==> src/rtl/huffman_pkg.sv <==
// Shared types and sizes for the Huffman decode path.
package huffman_pkg;

    localparam int unsigned NSYM   = 10;
    localparam int unsigned MAXLEN = 9;
    localparam int unsigned SYM_W  = 4;
    localparam int unsigned LEN_W  = 4;
    localparam int unsigned CODE_W = 9;

    // One codeword table entry; len == 0 marks the entry unused.
    typedef struct packed {
        logic [CODE_W-1:0] code;
        logic [LEN_W-1:0]  len;
    } huff_entry_t;

    typedef enum logic [1:0] {
        ST_IDLE   = 2'd0,
        ST_DECODE = 2'd1,
        ST_FLUSH  = 2'd2
    } huff_state_t;

    // Mask covering the low len bits of a codeword.
    function automatic logic [CODE_W-1:0] len_mask(input logic [LEN_W-1:0] len);
        logic [CODE_W-1:0] m;
        m = '0;
        for (int unsigned b = 0; b < CODE_W; b++) begin
            m[b] = (b < 32'(len));
        end
        return m;
    endfunction

endpackage

==> src/rtl/huffman_decoder_if.sv <==
// Table-write, serial-bitstream and decoded-symbol signals of the decoder.
interface huffman_decoder_if;
    import huffman_pkg::*;

    logic              tbl_wr;
    logic [SYM_W-1:0]  tbl_sym;
    logic [CODE_W-1:0] tbl_code;
    logic [LEN_W-1:0]  tbl_len;
    logic              in_start;
    logic              in_data;
    logic              in_done;
    logic              out_valid;
    logic [SYM_W-1:0]  out_sym;
    logic              out_done;
    logic              err;
    logic              busy;

    modport master (
        output tbl_wr, tbl_sym, tbl_code, tbl_len, in_start, in_data, in_done,
        input  out_valid, out_sym, out_done, err, busy
    );

    modport slave (
        input  tbl_wr, tbl_sym, tbl_code, tbl_len, in_start, in_data, in_done,
        output out_valid, out_sym, out_done, err, busy
    );
endinterface

==> src/rtl/huffman_match.sv <==
// Combinational codeword search: finds the lowest-index entry whose length
// equals the bits collected so far and whose code equals those bits.
module huffman_match
    import huffman_pkg::*;
(
    input  huff_entry_t       tbl_i [NSYM],
    input  logic [CODE_W-1:0] acc_n_i,
    input  logic [LEN_W-1:0]  cnt_n_i,
    output logic              hit_o,
    output logic [SYM_W-1:0]  idx_o
);

    // Scan from the top down so the lowest matching index is the one kept.
    always_comb begin
        hit_o = 1'b0;
        idx_o = '0;
        for (int i = NSYM - 1; i >= 0; i--) begin
            if ((tbl_i[i].len != '0) && (tbl_i[i].len == cnt_n_i) &&
                ((tbl_i[i].code & len_mask(tbl_i[i].len)) ==
                 (acc_n_i & len_mask(tbl_i[i].len)))) begin
                hit_o = 1'b1;
                idx_o = SYM_W'(i);
            end
        end
    end

endmodule

==> src/rtl/huffman_decoder.sv <==
// Serial MSB-first Huffman decoder with a loadable codeword table.
// Optional feature macro: HUFFDEC_ERR_EN (overflow/trailing-bit err pulse
// plus an 8-bit saturating err_cnt_q); when undefined err is tied low.
module huffman_decoder
    import huffman_pkg::*;
(
    input logic              clk,
    input logic              rst_n,
    huffman_decoder_if.slave bus
);

    huff_state_t         state_q, state_d;
    logic [CODE_W-2:0]   acc_q, acc_d;
    logic [LEN_W-1:0]    cnt_q, cnt_d;
    huff_entry_t         tbl_q [NSYM];
    logic                out_valid_q, out_valid_d;
    logic [SYM_W-1:0]    out_sym_q, out_sym_d;
    logic                out_done_q, out_done_d;
    logic                busy_q, busy_d;

    logic                start_c;
    logic                active_c;
    logic                tbl_we_c;
    logic [CODE_W-2:0]   acc_base_c;
    logic [LEN_W-1:0]    cnt_base_c;
    logic [CODE_W-1:0]   acc_n_c;
    logic [LEN_W-1:0]    cnt_n_c;
    logic                hit_c;
    logic [SYM_W-1:0]    idx_c;
    logic                overflow_c;

`ifdef HUFFDEC_ERR_EN
    logic                err_q, err_d;
    logic [7:0]          err_cnt_q, err_cnt_d;
`endif

    // Next shift-register contents; a start bit discards any partial code.
    always_comb begin
        start_c    = bus.in_start && (state_q != ST_FLUSH);
        active_c   = start_c || (state_q == ST_DECODE);
        acc_base_c = start_c ? '0 : acc_q;
        cnt_base_c = start_c ? '0 : cnt_q;
        acc_n_c    = {acc_base_c, bus.in_data};
        cnt_n_c    = cnt_base_c + LEN_W'(1);
        overflow_c = (cnt_n_c == LEN_W'(MAXLEN));
        tbl_we_c   = (state_q == ST_IDLE) && bus.tbl_wr && !bus.in_start &&
                     (bus.tbl_sym < SYM_W'(NSYM));
    end

    huffman_match u_match (
        .tbl_i   (tbl_q),
        .acc_n_i (acc_n_c),
        .cnt_n_i (cnt_n_c),
        .hit_o   (hit_c),
        .idx_o   (idx_c)
    );

    // Frame FSM, bit accumulation and output next-state.
    always_comb begin
        state_d     = state_q;
        acc_d       = acc_q;
        cnt_d       = cnt_q;
        out_valid_d = 1'b0;
        out_sym_d   = out_sym_q;
        out_done_d  = 1'b0;
`ifdef HUFFDEC_ERR_EN
        err_d       = 1'b0;
        err_cnt_d   = err_cnt_q;
`endif

        case (state_q)
            ST_IDLE:   if (start_c) state_d = ST_DECODE;
            ST_DECODE: state_d = ST_DECODE;
            ST_FLUSH:  state_d = ST_IDLE;
            default:   state_d = ST_IDLE;
        endcase

        if (active_c) begin
            if (hit_c) begin
                out_valid_d = 1'b1;
                out_sym_d   = idx_c;
                acc_d       = '0;
                cnt_d       = '0;
            end else if (overflow_c) begin
                acc_d = '0;
                cnt_d = '0;
`ifdef HUFFDEC_ERR_EN
                err_d = 1'b1;
`endif
            end else begin
                acc_d = acc_n_c[CODE_W-2:0];
                cnt_d = cnt_n_c;
            end

            if (bus.in_done) begin
                state_d    = ST_FLUSH;
                out_done_d = 1'b1;
                acc_d      = '0;
                cnt_d      = '0;
`ifdef HUFFDEC_ERR_EN
                if (!hit_c) err_d = 1'b1;
`endif
            end
        end

`ifdef HUFFDEC_ERR_EN
        if (start_c) err_cnt_d = '0;
        if (err_d && (err_cnt_d != 8'hFF)) err_cnt_d = err_cnt_d + 8'd1;
`endif

        busy_d = (state_d != ST_IDLE);
    end

    // State, datapath and registered outputs.
    always_ff @(posedge clk or negedge rst_n) begin
        if (!rst_n) begin
            state_q     <= ST_IDLE;
            acc_q       <= '0;
            cnt_q       <= '0;
            out_valid_q <= 1'b0;
            out_sym_q   <= '0;
            out_done_q  <= 1'b0;
            busy_q      <= 1'b0;
        end else begin
            state_q     <= state_d;
            acc_q       <= acc_d;
            cnt_q       <= cnt_d;
            out_valid_q <= out_valid_d;
            out_sym_q   <= out_sym_d;
            out_done_q  <= out_done_d;
            busy_q      <= busy_d;
        end
    end

    // Codeword table storage, written only while idle.
    always_ff @(posedge clk or negedge rst_n) begin
        if (!rst_n) begin
            for (int i = 0; i < NSYM; i++) tbl_q[i] <= '0;
        end else if (tbl_we_c) begin
            tbl_q[bus.tbl_sym] <= '{code: bus.tbl_code, len: bus.tbl_len};
        end
    end

`ifdef HUFFDEC_ERR_EN
    // Error pulse and saturating per-frame error count.
    always_ff @(posedge clk or negedge rst_n) begin
        if (!rst_n) begin
            err_q     <= 1'b0;
            err_cnt_q <= '0;
        end else begin
            err_q     <= err_d;
            err_cnt_q <= err_cnt_d;
        end
    end

    assign bus.err = err_q;
`else
    assign bus.err = 1'b0;
`endif

    assign bus.out_valid = out_valid_q;
    assign bus.out_sym   = out_sym_q;
    assign bus.out_done  = out_done_q;
    assign bus.busy      = busy_q;

endmodule

==> src/flat_wrapper.sv <==
// flat-port wrapper written by rule: the top's interface ports become plain ports
module huffman_decoder_flat import huffman_pkg::*;
  (clk, rst_n, bus_tbl_wr, bus_tbl_sym, bus_tbl_code, bus_tbl_len, bus_in_start, bus_in_data, bus_in_done, bus_out_valid, bus_out_sym, bus_out_done, bus_err, bus_busy);
  huffman_decoder_if bus_i ();
  input logic clk;
  input logic rst_n;
  input wire logic [$bits(bus_i.tbl_wr)-1:0] bus_tbl_wr;
  input wire logic [$bits(bus_i.tbl_sym)-1:0] bus_tbl_sym;
  input wire logic [$bits(bus_i.tbl_code)-1:0] bus_tbl_code;
  input wire logic [$bits(bus_i.tbl_len)-1:0] bus_tbl_len;
  input wire logic [$bits(bus_i.in_start)-1:0] bus_in_start;
  input wire logic [$bits(bus_i.in_data)-1:0] bus_in_data;
  input wire logic [$bits(bus_i.in_done)-1:0] bus_in_done;
  output wire logic [$bits(bus_i.out_valid)-1:0] bus_out_valid;
  output wire logic [$bits(bus_i.out_sym)-1:0] bus_out_sym;
  output wire logic [$bits(bus_i.out_done)-1:0] bus_out_done;
  output wire logic [$bits(bus_i.err)-1:0] bus_err;
  output wire logic [$bits(bus_i.busy)-1:0] bus_busy;
  assign bus_i.tbl_wr = bus_tbl_wr;
  assign bus_i.tbl_sym = bus_tbl_sym;
  assign bus_i.tbl_code = bus_tbl_code;
  assign bus_i.tbl_len = bus_tbl_len;
  assign bus_i.in_start = bus_in_start;
  assign bus_i.in_data = bus_in_data;
  assign bus_i.in_done = bus_in_done;
  assign bus_out_valid = bus_i.out_valid;
  assign bus_out_sym = bus_i.out_sym;
  assign bus_out_done = bus_i.out_done;
  assign bus_err = bus_i.err;
  assign bus_busy = bus_i.busy;
  huffman_decoder u_core (.clk(clk), .rst_n(rst_n), .bus(bus_i));
endmodule
==> config.mk <==
export PLATFORM = asap7
export DESIGN_NAME = huffman_decoder_flat
export DESIGN_NICKNAME = d
export VERILOG_FILES = /design/src/rtl/huffman_pkg.sv /design/src/rtl/huffman_decoder_if.sv /design/src/rtl/huffman_match.sv /design/src/rtl/huffman_decoder.sv /design/src/flat_wrapper.sv
export SDC_FILE = /design/constraint.sdc
export NUM_CORES = 1
export LEC_CHECK = 0
export BUFFER_PORTS_ARGS = -buffer_cell BUFx2_ASAP7_75t_R
export CELL_PAD_IN_SITES_DETAIL_PLACEMENT = 1
export CELL_PAD_IN_SITES_GLOBAL_PLACEMENT = 2
export CORE_AREA = 1.2 1.2 19.5 19.7
export CORNER = WC
export CTS_CLUSTER_DIAMETER = 15
export CTS_CLUSTER_SIZE = 24
export DETAILED_ROUTE_END_ITERATION = 16
export DIE_AREA = 0 0 20.7 20.9
export PLACE_DENSITY_LB_ADDON = 0.12
export SYNTH_ARGS = -nofsm -noshare
export SYNTH_HDL_FRONTEND = slang
export SYNTH_SLANG_ARGS = --single-unit
==> constraint.sdc <==
# times in ps, capacitances in fF
create_clock -name clk -period 870 [get_ports clk]
set_input_delay 174 -clock clk [delete_from_list [all_inputs] [get_ports clk]]
set_output_delay 174 -clock clk [all_outputs]
set_load 2 [all_outputs]
== Word level (Yosys, flattened, before mapping) ==
Cells that the tools add are included.
Operators by class
  $lt $le $gt $ge: 93
  multiplexer cells: 39
  bitwise logic cells: 21
  add/sub/neg operators: 1
  reductions and logical operators: 40
  equal/unequal tests: 23
Operator list (number)
  $and A9 B9 Y9: 20
  $lt A3 B4 Y1 const A: 40
  $bwmux W130: 1
  $eq A9 B9 Y1: 10
  $lt A1 B4 Y1 const A: 20
  $lt A2 B4 Y1 const A: 20
  $mux W4: 14
  $demux W13 S4: 1
  $eq A4 B4 Y1: 10
  $lt A4 B4 Y1 const A: 10
  $reduce_bool A4 Y1: 10
  $mux W8: 4
  $logic_and A1 B1 Y1: 25
  $mux W1: 14
  $mux W13: 1
  $mux W2: 3
  $ge A5 B5 Y1 const B: 1
  $lt A5 B1 Y1 const B: 1
  $not A4 Y5: 1
  $add A4 B1 Y4 const B: 1
  $eq A4 B4 Y1 const B: 1
  $lt A4 B4 Y1 const B: 1
  $pmux W2 S2: 1
  $eq A2 B1 Y1 const B: 1
  other kinds (6): 6
Storage, ports and cells
  word-level logic and storage cells: 244
  register bits after elaboration: 151
  output and inout port bits: 8
  input port bits: 23

== Depth between registers and ports, before layout ==
Gate-level depths: netlist of the first run.
  depth in word-level cells: 19
  gate-level depth with buffers: 15
  mapped depth without buffers: 10

== Hierarchy ==
Synthesis of the first run repeated with hierarchy kept, for this count alone.
Second synthesis, totals
  cells, all modules: 1083
  area, all modules: 148.570 µm²
By module, submodules not included
  huffman_decoder: cells an instance 691, times used 1, seq. area each 56.862 µm², area each 101.900 µm²
  huffman_match: cells an instance 392, times used 1, seq. area each 0.000 µm², area each 46.671 µm²

== Least setup slack after synthesis of the first run ==
No wires, ideal clock.
  kind: in2reg
  from: in bus_in_start
  to: reg u_core.acc_q[2]
  library setup time: 33.4 ps
  data required time: 836.6 ps
  slack: 127.7 ps
  stages on the path: 12
  buffers on the path: 2
  arrival: 708.9 ps
  cell sequence: INVx1 AO21x2 BUFx6f NAND2x2 XNOR2x2 AO32x1 OA211x2 OR4x1 OR5x1 BUFx6f OAI22x1 AND2x4
Between the ends
  longest elaborated chain between the ends: 18
RTL lines
  from (decl): line flat_wrapper.sv:11  | input wire logic [$bits(bus_i.in_start)-1:0] bus_in_start;
  $logic_and A1 B1 Y1 *: line huffman_decoder.sv:39  | start_c = bus.in_start && (state_q != ST_FLUSH);
  $mux W4: line huffman_decoder.sv:42  | cnt_base_c = start_c ? '0 : cnt_q;
  $add A4 B1 Y4: line huffman_decoder.sv:44  | cnt_n_c = cnt_base_c + LEN_W'(1);
  $eq A4 B4 Y1: line huffman_match.sv:18  | if ((tbl_i[i].len != '0) && (tbl_i[i].len == cnt_n_i) &&
  $logic_and A1 B1 Y1 (2 in series): line huffman_match.sv:18
  $mux W1 (10 in series): line huffman_match.sv:18
  $mux W8: line huffman_decoder.sv:79  | if (hit_c) begin
  $mux W8: line huffman_decoder.sv:95  | if (bus.in_done) begin
  to (signal assigned): line huffman_decoder.sv:118  | acc_q <= '0;
  to (signal assigned): line huffman_decoder.sv:126  | acc_q <= acc_d;
  to (decl): line huffman_decoder.sv:13  | logic [CODE_W-2:0] acc_q, acc_d;
Every way passes the cells marked *; elsewhere a longest branch is shown, timed or not.
A chain may end at the register's enable or synchronous reset.

== Worst setup path in the final report of the first run ==
  from: reg u_core.cnt_q[2]
  to: reg u_core.cnt_q[0]
Between the ends
  longest elaborated chain between the ends: 17
RTL lines
  from (decl): line huffman_decoder.sv:14  | logic [LEN_W-1:0] cnt_q, cnt_d;
  from (signal assigned): line huffman_decoder.sv:127  | cnt_q <= cnt_d;
  $mux W4 *: line huffman_decoder.sv:42
  $add A4 B1 Y4 *: line huffman_decoder.sv:44
  $eq A4 B4 Y1: line huffman_match.sv:18
  $logic_and A1 B1 Y1 (2 in series): line huffman_match.sv:18
  $mux W1 (10 in series): line huffman_match.sv:18
  $mux W4 *: line huffman_decoder.sv:79
  $mux W4 *: line huffman_decoder.sv:95
Marked as above.

==> results of run 1 <==
## worst min path at each step
stage	depth (start not counted)	to	from	slack, ps
after floorplan	1	u_core.bus.out_sym[2]	u_core.bus.out_sym[2]	79
after global placement	1	u_core.cnt_q[3]	u_core.cnt_q[3]	84
after detailed placement	1	u_core.bus.out_sym[2]	u_core.bus.out_sym[2]	86
after CTS	1	u_core.tbl_q[69]	rst_n	58
after global routing	1	u_core.tbl_q[69]	rst_n	49
final	1	u_core.tbl_q[69]	rst_n	51
## placed cells by master (no fill, tap or decap), types with 3 or more instances in the layout
cell,netlist,layout
NAND2x1_ASAP7_75t_R,33,33
NOR3x1_ASAP7_75t_R,4,4
NOR2x1_ASAP7_75t_R,131,131
BUFx10_ASAP7_75t_R,0,21
OR5x1_ASAP7_75t_R,3,3
AO32x1_ASAP7_75t_R,39,39
AND4x1_ASAP7_75t_R,19,19
AO21x2_ASAP7_75t_R,3,3
TIEHIx1_ASAP7_75t_R,1,150
AND2x4_ASAP7_75t_R,3,3
OR4x1_ASAP7_75t_R,14,14
AO33x2_ASAP7_75t_R,3,3
AO21x1_ASAP7_75t_R,162,162
AO221x1_ASAP7_75t_R,4,4
OR2x2_ASAP7_75t_R,9,9
AOI211x1_ASAP7_75t_R,3,3
AND3x1_ASAP7_75t_R,32,32
DFFASRHQNx1_ASAP7_75t_R,150,150
BUFx2_ASAP7_75t_R,75,61
AND2x2_ASAP7_75t_R,20,20
OAI21x1_ASAP7_75t_R,25,25
OA211x2_ASAP7_75t_R,17,17
XNOR2x2_ASAP7_75t_R,41,41
OA21x2_ASAP7_75t_R,48,48
INVx1_ASAP7_75t_R,91,91
INVx3_ASAP7_75t_R,0,4
XOR2x2_ASAP7_75t_R,5,5
AO211x2_ASAP7_75t_R,3,3
OAI22x1_ASAP7_75t_R,6,6
AND5x1_ASAP7_75t_R,7,7
AOI21x1_ASAP7_75t_R,13,13
BUFx6f_ASAP7_75t_R,6,5
OR3x1_ASAP7_75t_R,55,55
## flip-flops by register name, indices dropped and copies added (netlist names)
name and count:
u_core.bus.out_done 1, u_core.bus.busy 1, u_core.tbl_q 130, u_core.bus.out_sym 4, u_core.cnt_q 4, u_core.acc_q 8
u_core.bus.out_valid 1, u_core.state_q 1
## routing by layer
| layer | up-vias | GRT usage (%) | wire length (µm) |
|---|---|---|---|
| M1 | 3784 | - | - |
| M2 | 6406 | 27.8 | 1640 |
| M3 | 613 | 22.9 | 2000 |
| M4 | 39 | 1.92 | 333 |
| M5 | 0 | 1.95 | 53 |
| M6 | 0 | 0 | 0 |
| M7 | - | 0 | 0 |
## layout make-up
class | count | area (µm²) | share of cell area (%)
inverter | 93 | 4.14 | 2.66
tie | 151 | 6.60 | 4.25
multi-input combinational | 717 | 73.4 | 47.2
timing repair buffer | 66 | 5.23 | 3.37
clock inverter | 5 | 0.379 | 0.244
sequential | 150 | 56.9 | 36.6
clock buffer | 26 | 4.88 | 3.14
tap | 134 | 3.91 | 2.51
## worst register-to-register path: stages, from the launching register on
cell                     delay [ps]
DFFASRHQNx1_ASAP7_75t_R         131
OR3x1_ASAP7_75t_R                63
XNOR2x1_ASAP7_75t_R              49
NAND2x1_ASAP7_75t_R              79
BUFx2_ASAP7_75t_R                71
OR4x1_ASAP7_75t_R                38
OAI21x1_ASAP7_75t_R              18
AND5x1_ASAP7_75t_R               52
OR4x1_ASAP7_75t_R                79
OR5x1_ASAP7_75t_R                84
BUFx2_ASAP7_75t_R                59
NOR2x1_ASAP7_75t_R               24
AO21x2_ASAP7_75t_R               28
## kinds of logic after synthesis
group	after synthesis	synth area share [%]
compound gates	338	25.0
simple gates	332	21.4
buf+inv	185	8.07
flops	150	40.1
xor+xnor	47	5.33
other cells	2	0.0617
## power by group through the flow
stage / clock network [mW] / registers [mW] / logic (mW)
after detailed placement: 0 / 0.244 / 0.181
final: 0.155 / 0.242 / 0.182
after floorplan: 0 / 0.229 / 0.169
after CTS: 0.157 / 0.242 / 0.182
after global routing: 0.162 / 0.245 / 0.192
after global placement: 0 / 0.245 / 0.180
==> impl_metrics.xml, run 1 <==
<?xml version="1.0" encoding="UTF-8"?>
<metrics>
  <group name="setup_path">
    <metric name="cell_count_along_the_critical_path" unit="">12</metric>
    <metric name="endpoint_kind" unit="">flip-flop</metric>
    <metric name="regToRegStartpoint" unit="">u_core.cnt_q[2]</metric>
    <metric name="criticalPathCategory" unit="">flip-flop to flip-flop</metric>
    <metric name="critPathMaxStageDelay" unit="ps">131</metric>
    <metric name="path_buf_inv" unit="">2</metric>
    <metric name="path_cells" unit="">OR3x1, XNOR2x1, NAND2x1, BUFx2, OR4x1, OAI21x1, AND5x1, OR4x1, OR5x1, BUFx2, NOR2x1, AO21x2</metric>
    <metric name="worstRegToRegCells" unit="">12</metric>
    <metric name="critical_path.max_fanout" unit="">8</metric>
    <metric name="category_of_the_worst_setup_path_launch_point" unit="">flip-flop</metric>
    <metric name="endpoint" unit="">u_core.cnt_q[0]</metric>
    <metric name="ff2ff_setup_slack" unit="ps">63</metric>
    <metric name="worstPathRequired" unit="ps">965</metric>
    <metric name="critPathLaunch" unit="">u_core.cnt_q[2]</metric>
    <metric name="r2r-end" unit="">u_core.cnt_q[0]</metric>
    <metric name="crit_path_top_delay_cell" unit="">DFFASRHQNx1_ASAP7_75t_R</metric>
    <metric name="path_delay_family" unit="">simple AND/OR/NAND/NOR gates</metric>
    <metric name="data_arrival_at_the_endpoint_of_the_critical_path" unit="ps">902</metric>
  </group>
  <group name="detailed_routing">
    <metric name="route.detailed.drc" unit="">0</metric>
    <metric name="avgRoutedWirePerCell" unit="µm">3.00</metric>
    <metric name="detailroute.via_count" unit="">10800</metric>
    <metric name="drtPass1Iterations" unit="">4</metric>
    <metric name="route.antenna.remaining_nets" unit="">0</metric>
    <metric name="detail_route.iter0.violations" unit="">328</metric>
    <metric name="avgViaCountPerCell" unit="">8.08</metric>
    <metric name="wl" unit="µm">4020</metric>
  </group>
  <group name="clock_network">
    <metric name="post-cts-setup-buffers" unit="">0</metric>
    <metric name="cts-resized-gates" unit="">0</metric>
    <metric name="cts.path.max_buffers" unit="">2</metric>
    <metric name="cts_num_sinks" unit="">150</metric>
    <metric name="postCtsHoldBufs" unit="">0</metric>
    <metric name="clock_tree.root_cell" unit="">BUFx4_ASAP7_75t_R</metric>
    <metric name="cts_inserted_buffers" unit="">17</metric>
    <metric name="cts.clk_slew.worst_paths" unit="ps">24</metric>
    <metric name="cts_max_level" unit="">4</metric>
    <metric name="tritoncts" unit="">done</metric>
    <metric name="clock_latency" unit="ps">129</metric>
  </group>
  <group name="sta">
    <metric name="grt_setup_unrepaired" unit="">no</metric>
    <metric name="final_min_period_over_clock_period" unit="%">92.8</metric>
    <metric name="slew_headroom" unit="%">9.70</metric>
    <metric name="hold_slack" unit="ps">51.3</metric>
    <metric name="max_slew.worst_pin.slew" unit="ps">289</metric>
    <metric name="timing.clock.skew" unit="ps">8.75</metric>
    <metric name="hold_viol" unit="">0</metric>
    <metric name="tns" unit="ps">0</metric>
    <metric name="setup_violations" unit="">0</metric>
    <metric name="final-max-slew-violation-count" unit="">0</metric>
    <metric name="fmax" unit="MHz">1240</metric>
    <metric name="layout_setup_ws" unit="ps">62.9</metric>
    <metric name="shortest_clock_period_the_worst_path_allows_after_layout" unit="ps">807</metric>
  </group>
  <group name="pwr">
    <metric name="power.sequential.fraction" unit="%">41.8</metric>
    <metric name="p_leak" unit="nW">1430</metric>
    <metric name="clock_power_share" unit="%">26.8</metric>
    <metric name="power_switching" unit="mW">0.188</metric>
    <metric name="report.power.total" unit="mW">0.579</metric>
    <metric name="power.share.switching" unit="%">32.5</metric>
    <metric name="internal_power" unit="mW">0.390</metric>
    <metric name="total_power_per_unit_cell_area" unit="nW/µm²">3730</metric>
    <metric name="vdd_ir_drop_max" unit="mV">1.21</metric>
    <metric name="power_frac_comb" unit="%">31.5</metric>
  </group>
  <group name="finish">
    <metric name="antennaDiodeCount" unit="">0</metric>
    <metric name="fin_nets" unit="">1219</metric>
    <metric name="finish.utilization" unit="%">47.1</metric>
    <metric name="post_route_cells_drive_above_1_share" unit="%">21.5</metric>
    <metric name="finalInstanceArea" unit="µm²">155</metric>
    <metric name="final_cell_count_no_fill" unit="">1342</metric>
    <metric name="fillers" unit="">2232</metric>
    <metric name="flow.area_growth_from_synthesis" unit="%">9.60</metric>
  </group>
  <group name="placed_design">
    <metric name="place_area" unit="µm²">150</metric>
    <metric name="place_inst" unit="">1311</metric>
    <metric name="gp_routability_congestion" unit="">0.582</metric>
    <metric name="buffer_ports.inserted" unit="">29</metric>
    <metric name="dp_worst_setup_slack" unit="ps">17.8</metric>
    <metric name="dp_hpwl" unit="µm">2690</metric>
  </group>
  <group name="synthesis">
    <metric name="post-synth-top-area-cell" unit="">DFFASRHQNx1_ASAP7_75t_R</metric>
    <metric name="synth.avg_cell_area" unit="µm²">0.135</metric>
    <metric name="yosys_most_used_dff" unit="">DFFASRHQNx1_ASAP7_75t_R</metric>
    <metric name="synth_area" unit="µm²">142</metric>
    <metric name="yosysMostFrequentCell" unit="">AO21x1_ASAP7_75t_R</metric>
    <metric name="syn-instance-count" unit="">1054</metric>
    <metric name="postSynthRegisterBits" unit="">150</metric>
    <metric name="synth_warnings" unit="">1</metric>
    <metric name="synth_top_cells_by_count" unit="">162 x AO21x1_ASAP7_75t_R, 150 x DFFASRHQNx1_ASAP7_75t_R, 131 x NOR2x1_ASAP7_75t_R, 91 x INVx1_ASAP7_75t_R, 75 x BUFx2_ASAP7_75t_R</metric>
    <metric name="count_of_cell_types_in_the_netlist" unit="">45</metric>
    <metric name="synth_seq_area_share" unit="%">40.1</metric>
    <metric name="synth_area_leaders" unit="">DFFASRHQNx1_ASAP7_75t_R 40%, AO21x1_ASAP7_75t_R 10%, NOR2x1_ASAP7_75t_R 8.1%</metric>
    <metric name="ys_async_sr_fraction" unit="%">100</metric>
    <metric name="synth.top_cell.area_share" unit="%">40.1</metric>
  </group>
  <group name="die">
    <metric name="die_height" unit="µm">20.9</metric>
    <metric name="total_die_area" unit="µm²">433</metric>
    <metric name="rows" unit="">67</metric>
    <metric name="chipWidth" unit="µm">20.7</metric>
    <metric name="core_area" unit="µm²">330</metric>
    <metric name="starting_density" unit="%">42.9</metric>
    <metric name="ioPinCount" unit="">31</metric>
  </group>
  <group name="global_routing">
    <metric name="first_global_vias" unit="">9373</metric>
    <metric name="grt_pass1_wl" unit="µm">5860</metric>
    <metric name="globalRouteOverflowTotal" unit="">0</metric>
    <metric name="gr-usage-all-layers" unit="%">11.2</metric>
    <metric name="grt_start_max_net_pins" unit="">79</metric>
  </group>
  <group name="worst_hold_path">
    <metric name="min_path_type" unit="">primary input to async pin</metric>
  </group>
  <group name="outcome">
    <metric name="status" unit="">finished, final reports clean</metric>
  </group>
  <group name="job">
    <metric name="max_cap_viol_count" unit="">0</metric>
  </group>
</metrics>
Power figures use the tool's default switching activity.
==> inputs of run 2 (changes only) <==
--- a/config.mk
+++ b/config.mk
@@ -8,13 +8,15 @@
 export BUFFER_PORTS_ARGS = -buffer_cell BUFx2_ASAP7_75t_R
 export CELL_PAD_IN_SITES_DETAIL_PLACEMENT = 1
 export CELL_PAD_IN_SITES_GLOBAL_PLACEMENT = 2
-export CORE_AREA = 1.2 1.2 19.5 19.7
+export CORE_AREA = 1.2 1.2 19.9 20.1
 export CORNER = WC
 export CTS_CLUSTER_DIAMETER = 15
 export CTS_CLUSTER_SIZE = 24
 export DETAILED_ROUTE_END_ITERATION = 16
-export DIE_AREA = 0 0 20.7 20.9
+export DIE_AREA = 0 0 21.1 21.3
 export PLACE_DENSITY_LB_ADDON = 0.12
 export SYNTH_ARGS = -nofsm -noshare
 export SYNTH_HDL_FRONTEND = slang
+export SYNTH_HIERARCHICAL = 1
+export SYNTH_MINIMUM_KEEP_SIZE = 0
 export SYNTH_SLANG_ARGS = --single-unit
==> run 2 against run 1 <==
  * Combinational power is 34% higher
  * Via count is 4.2% lower
  * Hold slack better by 4.4 ps
  * First-iteration DRC count is 30% lower
  * Critical path depth is 3 higher
  * Global-route usage is 0.60 points lower
  * Clock skew is 0.11 ps lower
  * Clock-buffer cell count is 1 higher
  * Non-clock buffer count is 15 higher
  * Synthesized cell count is 2.8% higher
  * Critical endpoint is now u_core/acc_q[7]
  * Largest cell class unchanged
==> impl_metrics.xml, run 2 <==
<?xml version="1.0" encoding="UTF-8"?>
<metrics>
  <group name="sta">
    <metric name="timing.clock.skew" unit="ps">8.64</metric>
    <metric name="fmax" unit="MHz">1180</metric>
    <metric name="layout_setup_ws" unit="ps">21.2</metric>
    <metric name="shortest_clock_period_the_worst_path_allows_after_layout" unit="ps">849</metric>
    <metric name="final_min_period_over_clock_period" unit="%">97.6</metric>
    <metric name="hold_slack" unit="ps">55.7</metric>
    <metric name="slew_headroom" unit="%">27.3</metric>
    <metric name="setup_violations" unit="">0</metric>
    <metric name="grt_setup_unrepaired" unit="">no</metric>
    <metric name="tns" unit="ps">0</metric>
    <metric name="max_slew.worst_pin.slew" unit="ps">233</metric>
    <metric name="final-max-slew-violation-count" unit="">0</metric>
    <metric name="hold_viol" unit="">0</metric>
  </group>
  <group name="pwr">
    <metric name="total_power_per_unit_cell_area" unit="nW/µm²">3480</metric>
    <metric name="p_leak" unit="nW">1680</metric>
    <metric name="vdd_ir_drop_max" unit="mV">1.04</metric>
    <metric name="report.power.total" unit="mW">0.568</metric>
  </group>
  <group name="placed_design">
    <metric name="dp_hpwl" unit="µm">2650</metric>
    <metric name="buffer_ports.inserted" unit="">29</metric>
    <metric name="place_area" unit="µm²">157</metric>
    <metric name="place_inst" unit="">1365</metric>
    <metric name="dp_worst_setup_slack" unit="ps">-31.8</metric>
    <metric name="gp_routability_congestion" unit="">0.555</metric>
  </group>
  <group name="die">
    <metric name="core_area" unit="µm²">347</metric>
    <metric name="rows" unit="">69</metric>
    <metric name="ioPinCount" unit="">31</metric>
    <metric name="total_die_area" unit="µm²">449</metric>
    <metric name="starting_density" unit="%">42.8</metric>
    <metric name="chipWidth" unit="µm">21.1</metric>
    <metric name="die_height" unit="µm">21.3</metric>
  </group>
  <group name="finish">
    <metric name="leading_registers_by_flop_count" unit="">u_core/tbl_q x130, u_core/acc_q x8</metric>
    <metric name="multi_input_comb_area" unit="µm²">75.5</metric>
    <metric name="fillers" unit="">2292</metric>
    <metric name="number_of_flip_flops_under_the_largest_register_name" unit="">130</metric>
    <metric name="post_route_cells_drive_above_1_share" unit="%">33.9</metric>
    <metric name="most_frequent_cells_in_the_layout" unit="">178 x INVx1_ASAP7_75t_R, 150 x DFFASRHQNx1_ASAP7_75t_R, 150 x TIEHIx1_ASAP7_75t_R</metric>
    <metric name="finalInstanceArea" unit="µm²">163</metric>
    <metric name="final_cell_count_no_fill" unit="">1396</metric>
    <metric name="sequential_cell_area" unit="µm²">56.9</metric>
    <metric name="fin_nets" unit="">1270</metric>
    <metric name="register_ranked_first_by_flip_flop_count" unit="">u_core/tbl_q</metric>
    <metric name="antennaDiodeCount" unit="">0</metric>
    <metric name="finish.utilization" unit="%">47.0</metric>
    <metric name="final_common_cell" unit="">INVx1_ASAP7_75t_R</metric>
    <metric name="flow.area_growth_from_synthesis" unit="%">9.73</metric>
  </group>
  <group name="detailed_routing">
    <metric name="route.antenna.remaining_nets" unit="">0</metric>
    <metric name="avgViaCountPerCell" unit="">7.44</metric>
    <metric name="route.detailed.drc" unit="">0</metric>
    <metric name="wl" unit="µm">3970</metric>
    <metric name="detail_route.iter0.violations" unit="">231</metric>
    <metric name="avgRoutedWirePerCell" unit="µm">2.84</metric>
    <metric name="drtPass1Iterations" unit="">4</metric>
    <metric name="detailroute.via_count" unit="">10400</metric>
  </group>
  <group name="synthesis">
    <metric name="count_of_cell_types_in_the_netlist" unit="">42</metric>
    <metric name="yosys_most_used_dff" unit="">DFFASRHQNx1_ASAP7_75t_R</metric>
    <metric name="synth_top_cells_by_count" unit="">179 x INVx1_ASAP7_75t_R, 150 x DFFASRHQNx1_ASAP7_75t_R, 142 x AND3x1_ASAP7_75t_R, 97 x AO21x2_ASAP7_75t_R, 65 x AO21x1_ASAP7_75t_R</metric>
    <metric name="synth_seq_area_share" unit="%">38.3</metric>
    <metric name="postSynthRegisterBits" unit="">150</metric>
    <metric name="syn-instance-count" unit="">1083</metric>
    <metric name="post-synth-top-area-cell" unit="">DFFASRHQNx1_ASAP7_75t_R</metric>
    <metric name="synth_area" unit="µm²">149</metric>
    <metric name="synth.top_cell.area_share" unit="%">38.3</metric>
    <metric name="synth.avg_cell_area" unit="µm²">0.137</metric>
    <metric name="ys_async_sr_fraction" unit="%">100</metric>
    <metric name="yosysMostFrequentCell" unit="">INVx1_ASAP7_75t_R</metric>
    <metric name="synth_area_leaders" unit="">DFFASRHQNx1_ASAP7_75t_R 38%, AND3x1_ASAP7_75t_R 8.4%, XNOR2x2_ASAP7_75t_R 6.8%</metric>
    <metric name="synth_warnings" unit="">34</metric>
  </group>
  <group name="setup_path">
    <metric name="cell_count_along_the_critical_path" unit="">15</metric>
    <metric name="path_buf_inv" unit="">4</metric>
    <metric name="path_delay_family" unit="">simple AND/OR/NAND/NOR gates</metric>
    <metric name="criticalPathCategory" unit="">flip-flop to flip-flop</metric>
    <metric name="critPathMaxStageDelay" unit="ps">110</metric>
    <metric name="worstPathRequired" unit="ps">958</metric>
    <metric name="data_arrival_at_the_endpoint_of_the_critical_path" unit="ps">937</metric>
    <metric name="crit_path_top_delay_cell" unit="">DFFASRHQNx1_ASAP7_75t_R</metric>
    <metric name="critical_path.max_fanout" unit="">7</metric>
    <metric name="path_cells" unit="">INVx1, OA21x2, BUFx2, NOR2x1, BUFx6f, XNOR2x2, AO31x2, AND4x1, OA211x2, OR4x1, OR4x1, OR2x2, OR5x1, BUFx6f, OAI22x1</metric>
    <metric name="worstRegToRegCells" unit="">15</metric>
    <metric name="category_of_the_worst_setup_path_launch_point" unit="">flip-flop</metric>
    <metric name="endpoint_kind" unit="">flip-flop</metric>
  </group>
  <group name="clock_network">
    <metric name="post-cts-setup-buffers" unit="">0</metric>
    <metric name="cts.clk_slew.worst_paths" unit="ps">24</metric>
    <metric name="clock_tree.root_cell" unit="">BUFx4_ASAP7_75t_R</metric>
    <metric name="cts_max_level" unit="">4</metric>
    <metric name="tritoncts" unit="">done</metric>
    <metric name="cts-resized-gates" unit="">0</metric>
    <metric name="postCtsHoldBufs" unit="">0</metric>
    <metric name="cts_inserted_buffers" unit="">17</metric>
    <metric name="cts.path.max_buffers" unit="">2</metric>
    <metric name="clock_latency" unit="ps">128</metric>
    <metric name="cts_num_sinks" unit="">150</metric>
  </group>
  <group name="global_routing">
    <metric name="first_global_vias" unit="">9198</metric>
    <metric name="gr-usage-all-layers" unit="%">10.6</metric>
    <metric name="grt_pass1_wl" unit="µm">5760</metric>
    <metric name="grt_start_max_net_pins" unit="">65</metric>
    <metric name="globalRouteOverflowTotal" unit="">0</metric>
  </group>
  <group name="worst_hold_path">
    <metric name="min_path_type" unit="">primary input to async pin</metric>
  </group>
  <group name="job">
    <metric name="max_cap_viol_count" unit="">0</metric>
  </group>
  <group name="outcome">
    <metric name="status" unit="">finished, final reports clean</metric>
  </group>
</metrics>
run 2: area by class of cell:
class,instances,area share [%]
multi-input cells,665,46.3
flip-flops and latches,150,34.9
inverters,181,4.89
tie cells,151,4.05
repair buffers,81,4.00
clock buffers,27,3.25
well taps,138,2.47
clock inverters,3,0.170
run 2: metal layers:
| metal | vias to the layer above | track usage, % | wire [µm] |
|---|---|---|---|
| M7 | - | 0 | 0 |
| M6 | 0 | 0 | 0 |
| M5 | 0 | 2.04 | 65 |
| M4 | 41 | 2.04 | 234 |
| M3 | 439 | 22.8 | 2060 |
| M2 | 6168 | 24.5 | 1610 |
| M1 | 3737 | - | - |
run 2: worst paths after layout:
check | to | from | slack (ps)
max | u_core/acc_q[7] | u_core/state_q[0] | 21
min | u_core/cnt_q[0] | rst_n | 56
max reg2reg | u_core/acc_q[7] | u_core/state_q[0] | 21
min reg2reg | u_core/acc_q[7] | u_core/acc_q[7] | 94
max in group asynchronous | u_core/tbl_q[29] | rst_n | 604
min in group clk | u_core/bus.out_done | bus_in_done | 85
run 2: power by group:
group	internal [mW]	switching, mW
Clock	0.0993	0.0625
Combinational	0.123	0.119
Sequential	0.153	0.00871
Total	0.376	0.190
run 2: worst register-to-register path, stage delays in order (launching register included):
cell                     delay (ps)
DFFASRHQNx1_ASAP7_75t_R         110
INVx1_ASAP7_75t_R                44
OA21x2_ASAP7_75t_R               63
BUFx2_ASAP7_75t_R                58
NOR2x1_ASAP7_75t_R               33
BUFx6f_ASAP7_75t_R               40
XNOR2x2_ASAP7_75t_R              45
AO31x2_ASAP7_75t_R               30
AND4x1_ASAP7_75t_R               28
OA211x2_ASAP7_75t_R              53
OR4x1_ASAP7_75t_R                67
OR4x1_ASAP7_75t_R                67
OR2x2_ASAP7_75t_R                46
OR5x1_ASAP7_75t_R                66
BUFx6f_ASAP7_75t_R               37
OAI22x1_ASAP7_75t_R              23
run 2: cells by family after synthesis:
group | count (synthesis) | share of synthesized area, %
other | 2 | 0.0589
flip-flops | 150 | 38.3
AO/OA/AOI/OAI | 254 | 19.6
XOR/XNOR | 116 | 12.5
AND/OR/NAND/NOR | 292 | 18.4
buffers and inverters | 267 | 11.0
adder cells (fa/ha/maj) | 2 | 0.177
